==> src/rtl/mac_accumulate.sv <==
// Pipelined signed multiply-accumulate: one product per accepted beat, up to MAX_TERMS terms per result.
// Optional build macro MAC_SATURATE_EN: clamp instead of wrap when the accumulator overflows.
module mac_accumulate #(
  parameter int IL        = 4,
  parameter int FL        = 16,
  parameter int MAX_TERMS = 16,
  localparam int W        = IL + FL,
  localparam int AW       = 4 + 2 * W
) (
  input  logic          clk,
  input  logic          reset,
  input  logic          in_valid,
  output logic          in_ready,
  input  logic [W-1:0]  a,
  input  logic [W-1:0]  b,
  input  logic          in_last,
  output logic          out_valid,
  input  logic          out_ready,
  output logic [AW-1:0] acc_out,
  output logic          overflow
);

  localparam int CW = $clog2(MAX_TERMS + 1);

  typedef enum logic [1:0] {
    S_ACC   = 2'd0,
    S_FLUSH = 2'd1,
    S_OUT   = 2'd2
  } state_t;

  state_t                state_q;
  logic [CW-1:0]         cnt_q;
  logic signed [2*W-1:0] prod_q;
  logic                  p_valid_q;
  logic                  p_first_q;
  logic [AW-1:0]         acc_q;
  logic [AW-1:0]         acc_d;
  logic                  ovf_q;
  logic                  ovf_d;
  logic [AW-1:0]         acc_out_q;
  logic                  in_ready_q;
  logic                  out_valid_q;

  logic                  accept_s;
  logic                  last_s;
  logic                  handshake_s;
  logic signed [2*W-1:0] prod_s;
  logic [AW-1:0]         prod_ext_s;
  logic [AW:0]           sum_s;
  logic                  add_ovf_s;

`ifdef MAC_SATURATE_EN
  localparam logic [AW-1:0] SAT_MAX = {1'b0, {(AW-1){1'b1}}};
  localparam logic [AW-1:0] SAT_MIN = {1'b1, {(AW-1){1'b0}}};
  logic clamp_q;
  logic clamp_d;
`endif

  assign accept_s    = in_valid && in_ready_q;
  assign last_s      = in_last || (cnt_q == CW'(MAX_TERMS - 1));
  assign handshake_s = out_valid_q && out_ready;
  assign prod_s      = $signed({{W{a[W-1]}}, a}) * $signed({{W{b[W-1]}}, b});
  assign prod_ext_s  = {{(AW-2*W){prod_q[2*W-1]}}, prod_q};
  // One extra bit exposes signed overflow as a mismatch of the top two sum bits.
  assign sum_s       = {acc_q[AW-1], acc_q} + {prod_ext_s[AW-1], prod_ext_s};
  assign add_ovf_s   = sum_s[AW] ^ sum_s[AW-1];

  assign in_ready  = in_ready_q;
  assign out_valid = out_valid_q;
  assign acc_out   = acc_out_q;
  assign overflow  = ovf_q;

  // Accumulator next state: first product of a result replaces the running sum.
  always_comb begin
    acc_d = acc_q;
    ovf_d = ovf_q;
`ifdef MAC_SATURATE_EN
    clamp_d = clamp_q;
`endif
    if (handshake_s) begin
      ovf_d = 1'b0;
    end else if (p_valid_q) begin
      if (p_first_q) begin
        acc_d = prod_ext_s;
`ifdef MAC_SATURATE_EN
        clamp_d = 1'b0;
`endif
      end else begin
`ifdef MAC_SATURATE_EN
        if (clamp_q) begin
          acc_d = acc_q;
        end else if (add_ovf_s) begin
          acc_d   = sum_s[AW] ? SAT_MIN : SAT_MAX;
          clamp_d = 1'b1;
          ovf_d   = 1'b1;
        end else begin
          acc_d = sum_s[AW-1:0];
        end
`else
        acc_d = sum_s[AW-1:0];
        if (add_ovf_s) begin
          ovf_d = 1'b1;
        end else begin
          ovf_d = ovf_q;
        end
`endif
      end
    end else begin
      acc_d = acc_q;
    end
  end

  // Control FSM, product stage and all registered outputs.
  always_ff @(posedge clk or negedge reset) begin
    if (!reset) begin
      state_q     <= S_ACC;
      cnt_q       <= '0;
      prod_q      <= '0;
      p_valid_q   <= 1'b0;
      p_first_q   <= 1'b0;
      acc_q       <= '0;
      ovf_q       <= 1'b0;
      acc_out_q   <= '0;
      in_ready_q  <= 1'b1;
      out_valid_q <= 1'b0;
`ifdef MAC_SATURATE_EN
      clamp_q     <= 1'b0;
`endif
    end else begin
      p_valid_q <= accept_s;
      if (accept_s) begin
        prod_q    <= prod_s;
        p_first_q <= (cnt_q == CW'(0));
      end
      acc_q <= acc_d;
      ovf_q <= ovf_d;
`ifdef MAC_SATURATE_EN
      clamp_q <= clamp_d;
`endif
      case (state_q)
        S_ACC: begin
          if (accept_s) begin
            cnt_q <= cnt_q + CW'(1);
            if (last_s) begin
              state_q    <= S_FLUSH;
              in_ready_q <= 1'b0;
            end
          end
        end
        S_FLUSH: begin
          if (p_valid_q) begin
            state_q     <= S_OUT;
            out_valid_q <= 1'b1;
            acc_out_q   <= acc_d;
          end
        end
        S_OUT: begin
          if (out_ready) begin
            state_q     <= S_ACC;
            out_valid_q <= 1'b0;
            in_ready_q  <= 1'b1;
            cnt_q       <= '0;
          end
        end
        default: begin
          state_q     <= S_ACC;
          out_valid_q <= 1'b0;
          in_ready_q  <= 1'b1;
          cnt_q       <= '0;
        end
      endcase
    end
  end

endmodule

==> config.mk <==
export PLATFORM = ihp-sg13g2
export DESIGN_NAME = mac_accumulate
export DESIGN_NICKNAME = d
export VERILOG_FILES = /design/src/rtl/mac_accumulate.sv
export SDC_FILE = /design/constraint.sdc
export NUM_CORES = 1
export LEC_CHECK = 0
export ABC_AREA = 1
export BUFFER_PORTS_ARGS = -buffer_cell sg13g2_buf_2
export CAP_MARGIN = 20
export CORE_MARGIN = 35
export CORE_UTILIZATION = 30
export CTS_CLUSTER_DIAMETER = 200
export DETAILED_ROUTE_END_ITERATION = 10
export GPL_TIMING_DRIVEN = 1
export SKIP_LAST_GASP = 1
export SYNTH_ARGS = -nofsm -noshare
export SYNTH_HDL_FRONTEND = slang
export SYNTH_SLANG_ARGS = --single-unit
==> constraint.sdc <==
create_clock -name clk -period 6.6 [get_ports clk]
set_input_delay 0.66 -clock clk [delete_from_list [all_inputs] [get_ports clk]]
set_output_delay 0.66 -clock clk [all_outputs]
set_load 0.05 [all_outputs]
==> flow_summary.json, run 1 <==
{
  "status": "complete, but fails checks",
  "violations": "fanout limit",
  "initial_core_util": 0.303,
  "track_usage": 0.0534,
  "post-place-ws_ns": 1.58,
  "critical-path-max-stage-delay_ns": 0.24,
  "grt_overflow_total": 0,
  "wire_per_inst_um": 21.0,
  "syn_area_um2": 46200,
  "setup_violations": 0,
  "rsz0062_at_grt": "no",
  "fin_ws_ns": 1.85,
  "synth_nets": 4191,
  "core_um2": 153000,
  "hold_viol": 0,
  "path_common_cell": "nand2_2",
  "period_needed_ns": 4.75,
  "nFillCells": 10500,
  "synth_seq_area_share": 0.148,
  "dieArea_um2": 214000,
  "final_common_cell": "nand2_1",
  "drt-pass1-iter-count": 5,
  "cts_resized": 0,
  "crit_fanout": 8,
  "synth_comb_area_leader": "simple AND/OR/NAND/NOR gates",
  "arrival_ns": 4.92,
  "via_per_inst": 5.63,
  "multi_input_area_um2": 34000,
  "crit_slowest_cell": "buf_1",
  "cts_tree": "built",
  "start_kind": "input port",
  "gp_congestion": 0.498,
  "yosysUniqueCellTypes": 34,
  "drv_cap": 0,
  "dpl.hpwl_um": 77800,
  "ff2ff_setup_slack_ns": 2.55,
  "regArea_um2": 6860,
  "antenna_cells": 0,
  "die_y_um": 462,
  "synthSimpleGateAreaFrac": 0.336,
  "die_x_um": 462,
  "antenna_left": 0,
  "ctsRootBufferMaster": "buf_16",
  "tns_ns": 0,
  "synth-compound-area-share": 0.130,
  "fin_crit_sh": 0.719,
  "crit_type": "input port to flip-flop",
  "wl_metal4_um": 1570,
  "io_buffers": 91,
  "antenna_found_initial": 0,
  "syn_inst": 4146,
  "synthXorXnorAreaFrac": 0.256,
  "cts_sinks": 140,
  "layout-drive-gt1-share": 0.0661,
  "crit_path_end_kind": "flip-flop",
  "grt_pass1_wl_um": 144000,
  "ys.warnings.count": 1,
  "rows": 103,
  "layout_common_cells": "861 x nand2_1, 464 x xnor2_1, 436 x inv_1, 382 x nor2_1, 352 x xor2_1",
  "insertion_delay_ns": 0.30,
  "wl_metal2_um": 45300,
  "area_delta_synth_final_pct": 3.02,
  "fmax_mhz": 211,
  "min_path_type": "flip-flop to flip-flop",
  "worst_pin_slew_ns": 0.480,
  "muxShareOfSynthArea": 0.0145,
  "drt_iter0_drc": 924,
  "h-tree-depth": 5,
  "crit_required_ns": 6.78,
  "drc": 0,
  "ys_ff_latch": 140,
  "wirelength_um": 89700,
  "wl_metal3_um": 42900,
  "skew_ns": 0.0242,
  "postCtsSetupBuffers": 0,
  "cts_hold_buf": 0,
  "first_global_vias": 23800,
  "vias": 24000,
  "slew_viol_final": 0,
  "cts_buffers": 49,
  "grt_max_degree": 17,
  "io_pins": 92,
  "maxSlewHeadroom": 0.809,
  "path_clk_slew_ns": 0.02,
  "drv_fanout": 1,
  "whs_ns": 0.288,
  "fin_nets": 4304,
  "cts.path.max_buffers": 3,
  "tap_cells": 0,
  "synth_area_per_cell_um2": 11.1
}
[routing by layer]
layer   track usage  part of all wire
Metal2        0.120              0.50
Metal3       0.0957              0.48
Metal4            0             0.017
Metal5            0           0.00019
[cell type report]
type,count,share of cell area
clock inverter,12,0.00137
sequential,140,0.144
clock buffer,49,0.0467
timing repair buffer,253,0.0421
inverter,434,0.0503
multi-input combinational,3381,0.715
[through the flow]
step           cell area, um^2  std cells  utilization
2_1_floorplan            46200       4146            -
3_3_place_gp             45300       4208        0.297
3_5_place_dp             45300       4208        0.297
4_1_cts                  47600       4269        0.312
5_1_grt                  47600       4269        0.312
6_report                 47600       4269        0.312
[synthesized netlist by cell type]
| master | count | area share |
|---|---|---|
| buf_8 | 25 | 0.013 |
| nor2b_2 | 5 | 0.0014 |
| xnor2_1 | 464 | 0.15 |
| nand3b_1 | 14 | 0.0038 |
| mux2_1 | 37 | 0.015 |
| a221oi_1 | 4 | 0.0013 |
| nand3_1 | 169 | 0.033 |
| buf_4 | 25 | 0.0079 |
| o21ai_1 | 151 | 0.030 |
| a22oi_1 | 43 | 0.010 |
| nand2b_2 | 9 | 0.0028 |
| inv_2 | 7 | 0.0011 |
| inv_4 | 3 | 0.00071 |
| nor4_1 | 1 | 0.00024 |
| nand2_1 | 861 | 0.14 |
| dfrbpq_1 | 140 | 0.15 |
| nor2_2 | 4 | 0.00094 |
| nand2b_1 | 126 | 0.025 |
| and2_1 | 106 | 0.021 |
| or2_1 | 21 | 0.0041 |
| nor3_1 | 24 | 0.0047 |
| buf_16 | 22 | 0.022 |
| or2_2 | 2 | 0.00047 |
| buf_1 | 74 | 0.012 |
| nand4_1 | 3 | 0.00071 |
| nor2b_1 | 92 | 0.018 |
| xor2_1 | 352 | 0.11 |
| a21oi_2 | 8 | 0.0025 |
| buf_2 | 45 | 0.0088 |
| a21o_1 | 105 | 0.029 |
| nor2_1 | 382 | 0.060 |
| nand2_2 | 104 | 0.025 |
| inv_1 | 424 | 0.050 |
| a21oi_1 | 294 | 0.058 |
[state kept, by name, summed over array words and instances (netlist names)]
signal     cells
overflow       1
acc_out       44
prod_q        40
in_ready       1
cnt_q          5
p_valid_q      1
p_first_q      1
out_valid      1
state_q        2
acc_q         44
[final timing paths]
check,start,endpoint,depth (start not counted)
worst max-delay path,a[3],prod_q[36],43
worst min-delay path,acc_out[41],acc_out[41],2
worst max register to register,prod_q[1],acc_out[37],40
worst min register to register,acc_out[41],acc_out[41],2
max in group asynchronous,reset,prod_q[30],6
min in group asynchronous,reset,acc_out[13],1
[cells by family after synthesis]
family	after synthesis
XOR/XNOR	816
AND/OR/NAND/NOR	1923
multiplexers	37
buffers and inverters	625
flip-flops	140
AO/OA/AOI/OAI	605
[critical path: cells and delay by family]
kind	cells	cell delay [ns]
xor+xnor	9	1.49
simple gates	28	1.99
buf+inv	4	0.63
compound gates	2	0.16
Power of run 1 is not shown: default switching activity piles up to over one toggle a cycle in this logic, so the estimate is an artifact.
==> run 2: changes to the inputs <==
clock period = 4.5 ns   (was 6.6 ns; I/O delays follow)
==> flow_summary.json, run 2 (synthesis gave the netlist of run 1 again) <==
{
  "die_x_um": 462,
  "antenna_left": 0,
  "via_per_inst": 5.54,
  "crit_type": "input port to flip-flop",
  "grt_max_degree": 17,
  "cts.path.max_buffers": 3,
  "arrival_ns": 4.48,
  "slew_viol_final": 0,
  "core_um2": 153000,
  "initial_core_util": 0.303,
  "drt_iter0_drc": 997,
  "path_clk_slew_ns": 0.02,
  "drv_fanout": 1,
  "io_buffers": 91,
  "antenna_found_initial": 0,
  "vias": 24300,
  "fin_crit_sh": 0.957,
  "wl_metal2_um": 47000,
  "start_kind": "input port",
  "path_common_cell": "nand2_2",
  "crit_fanout": 8,
  "track_usage": 0.0537,
  "crit_required_ns": 4.68,
  "wl_metal4_um": 2490,
  "rows": 103,
  "wirelength_um": 91400,
  "period_needed_ns": 4.31,
  "crit_path_end_kind": "flip-flop",
  "status": "complete, but fails checks",
  "cp_num_buf_inv": 2,
  "maxSlewHeadroom": 0.830,
  "io_pins": 92,
  "wl_metal3_um": 41900,
  "worst_pin_slew_ns": 0.427,
  "antenna_cells": 0,
  "ctsRootBufferMaster": "buf_16",
  "area_delta_synth_final_pct": 6.06,
  "h-tree-depth": 5,
  "cts_sinks": 140,
  "cts_tree": "built",
  "rsz0062_at_grt": "yes",
  "fmax_mhz": 232,
  "drt-pass1-iter-count": 5,
  "wire_per_inst_um": 20.8,
  "cpLargestDelayFamily": "XOR/XNOR gates",
  "skew_ns": 0.0245,
  "drc": 0,
  "die_y_um": 462,
  "setup_violations": 0,
  "final_core_util": 0.321,
  "ff2ff_setup_slack_ns": 0.47,
  "fin_nets": 4430,
  "cts_buffers": 49,
  "critical-path-max-stage-delay_ns": 0.17,
  "layout-drive-gt1-share": 0.0815,
  "dieArea_um2": 214000,
  "min_path_type": "flip-flop to flip-flop",
  "final_common_cell": "nand2_1",
  "first_global_vias": 24000,
  "hold_viol": 0,
  "violations": "fanout limit",
  "crit_slowest_cell": "xor2_1",
  "drv_cap": 0,
  "layout_common_cells": "855 x nand2_1, 464 x xnor2_1, 435 x inv_1, 378 x nor2_1, 352 x xor2_1",
  "tap_cells": 0,
  "insertion_delay_ns": 0.30,
  "grt_overflow_total": 0,
  "dpl.hpwl_um": 78700,
  "gp_congestion": 0.497,
  "grt_pass1_wl_um": 144000
}
run 2: metal layers:
metal,vias up,GRT usage,share of wire
Metal1,13400,-,-
Metal2,10500,0.124,0.51
Metal3,408,0.0935,0.46
Metal4,7,0.0000192,0.027
Metal5,-,0,0.00066
run 2: worst min-delay path: stages (launching register included):
cell      delay, ns
dfrbpq_1       0.17
nand2_1        0.04
nand2_1        0.04
run 2: path summary, 6_finish.rpt:
| kind | startpoint | cells after the start | to |
|---|---|---|---|
| worst max-delay path | b[18] | 40 | prod_q[36] |
| worst min-delay path | acc_out[40] | 2 | acc_out[40] |
| worst max register to register | prod_q[1] | 41 | acc_out[37] |
| worst min register to register | acc_out[40] | 2 | acc_out[40] |
| max in group asynchronous | reset | 5 | acc_out[6] |
| min in group asynchronous | reset | 2 | acc_q[7] |
run 2: area by class of cell:
cell class                 instances  area (um^2)
fill                           10500       104000
multi-input combinational       3381        34100
timing repair buffer             379         3320
sequential                       140         6860
clock inverter                    12         65.3
inverter                         434         2400
clock buffer                      49         2220
run 2: per-stage QoR:
stage,setup slack (ns),instance area (um^2),setup TNS (ns),hold slack (ns),instances
2_1_floorplan,0.475,46200,0,0.276,4146
3_3_place_gp,0.00513,46200,0,0.285,4298
3_5_place_dp,-0.0493,46200,-0.0493,0.285,4298
4_1_cts,0.258,48500,0,0.291,4359
5_1_grt,-0.0819,49000,-0.110,0.306,4395
6_report,0.195,49000,0,0.288,4395
run 2: what timing repair did:
item                       in CTS  in global routing
setup endpoints to repair       0                  7
gates resized for setup         0                 50
hold buffers                    0                  0
setup buffers                   0                 36
Power of run 2 is left out for the same reason.
==> run 3: changes to the inputs <==
SETUP_SLACK_MARGIN = 0.5   (was unset)
==> flow_summary.json, run 3 (synthesis gave the netlist of run 1 again) <==
{
  "wirelength_um": 97300,
  "antenna_found_initial": 0,
  "layout-drive-gt1-share": 0.119,
  "cpLargestDelayFamily": "buffers and inverters",
  "ctsRootBufferMaster": "buf_16",
  "nFillCells": 10300,
  "drv_fanout": 1,
  "path_common_cell": "buf_1",
  "path_clk_slew_ns": 0.02,
  "tap_cells": 0,
  "antenna_left": 0,
  "area_delta_synth_final_pct": 15.0,
  "first_global_vias": 24500,
  "insertion_delay_ns": 0.30,
  "wl_metal4_um": 2690,
  "antenna_cells": 0,
  "min_path_type": "flip-flop to flip-flop",
  "fin_crit_sh": 0.959,
  "grt_overflow_total": 0,
  "violations": "fanout limit",
  "dieArea_um2": 214000,
  "initial_core_util": 0.303,
  "h-tree-depth": 5,
  "multi_input_area_um2": 34700,
  "io_pins": 92,
  "final_common_cell": "nand2_1",
  "hold_viol": 0,
  "fin_nets": 4754,
  "fmax_mhz": 232,
  "crit_fanout": 6,
  "crit_type": "input port to flip-flop",
  "drv_cap": 0,
  "layout_common_cells": "757 x nand2_1, 512 x buf_1, 464 x xnor2_1, 425 x inv_1, 357 x nor2_1",
  "worst_pin_slew_ns": 0.357,
  "crit_required_ns": 4.66,
  "dpl.hpwl_um": 79700,
  "cts_sinks": 140,
  "grt_pass1_wl_um": 150000,
  "cts_buffers": 49,
  "setup_violations": 0,
  "gp_congestion": 0.497,
  "wl_metal3_um": 42900,
  "die_y_um": 462,
  "crit_path_end_kind": "flip-flop",
  "rsz0062_at_grt": "yes",
  "track_usage": 0.0559,
  "cp_num_buf_inv": 35,
  "start_kind": "input port",
  "wl_metal2_um": 51700,
  "wire_per_inst_um": 20.6,
  "crit_slowest_cell": "nand3_1",
  "drt-pass1-iter-count": 5,
  "drc": 0,
  "status": "complete, but fails checks",
  "fin_area_um2": 53100,
  "die_x_um": 462,
  "cts_tree": "built",
  "slew_viol_final": 0,
  "period_needed_ns": 4.32,
  "postPlaceCellArea_um2": 46400,
  "regArea_um2": 6860,
  "io_buffers": 91,
  "critical-path-max-stage-delay_ns": 0.15,
  "cts_hold_buf": 0,
  "via_per_inst": 5.49,
  "arrival_ns": 4.48,
  "grt_max_degree": 17,
  "cts.path.max_buffers": 3,
  "core_um2": 153000,
  "rows": 103,
  "drt_iter0_drc": 1161,
  "vias": 25900,
  "maxSlewHeadroom": 0.858,
  "skew_ns": 0.0225
}
-- run 3: cell count changes in the layout (fill, tap and decap cells not counted), sizes merged --
cell | previous run | this run
buf | 428 | 752
-- run 3: routing by layer --
layer / share of wire / global-route usage / up-vias
Metal1: - / - / 14100
Metal4: 0.028 / 0.0000960 / 2
Metal2: 0.53 / 0.133 / 11300
Metal3: 0.44 / 0.0942 / 497
Metal5: 0.00013 / 0 / -
-- run 3: cell type report --
cell class	instances	area share
clock buffer	49	0.0418
clock inverter	12	0.00123
inverter	434	0.0460
multi-input combinational	3381	0.653
sequential	140	0.129
timing repair buffer	703	0.128
-- run 3: worst reg2reg max path: cells and delay by family, from the launching register on --
family / cells / stage delay, ns
AOI/OAI and AO/OA: 12 / 1.53
buffers and inverters: 2 / 0.19
xor gates and xnor gates: 2 / 0.18
and+or+nand+nor: 26 / 1.67
DFF: 1 / 0.19
-- run 3: stage by stage --
step           utilization  TNS [ns]  worst slack, ns  instances  hold WS, ns
2_1_floorplan            -         0            0.475       4146        0.276
3_3_place_gp         0.304         0           0.0563       4306        0.289
3_5_place_dp         0.304   -0.0605          -0.0605       4306        0.287
4_1_cts              0.333         0            0.452       4572        0.293
5_1_grt              0.348   -0.0896          -0.0896       4719        0.316
6_report             0.348         0            0.184       4719        0.288
-- run 3: timing repair --
| item | in CTS | in global routing |
|---|---|---|
| setup endpoints to repair | 10 | 38 |
| pin swaps | 143 | 220 |
| setup buffers | 205 | 147 |
| resized for setup | 123 | 199 |
-- run 3: final timing paths --
| check | from | endpoint | slack (ns) | depth (start not counted) |
|---|---|---|---|---|
| max | a[4] | prod_q[11] | 0.18 | 53 |
| min | acc_out[39] | acc_out[39] | 0.29 | 2 |
| max reg2reg | acc_q[1] | acc_q[41] | 0.66 | 42 |
| min reg2reg | acc_out[39] | acc_out[39] | 0.29 | 2 |
| max in group asynchronous | reset | acc_q[34] | 3.19 | 5 |
| min in group asynchronous | reset | cnt_q[1] | 0.56 | 2 |
Power of run 3 is left out for the same reason.
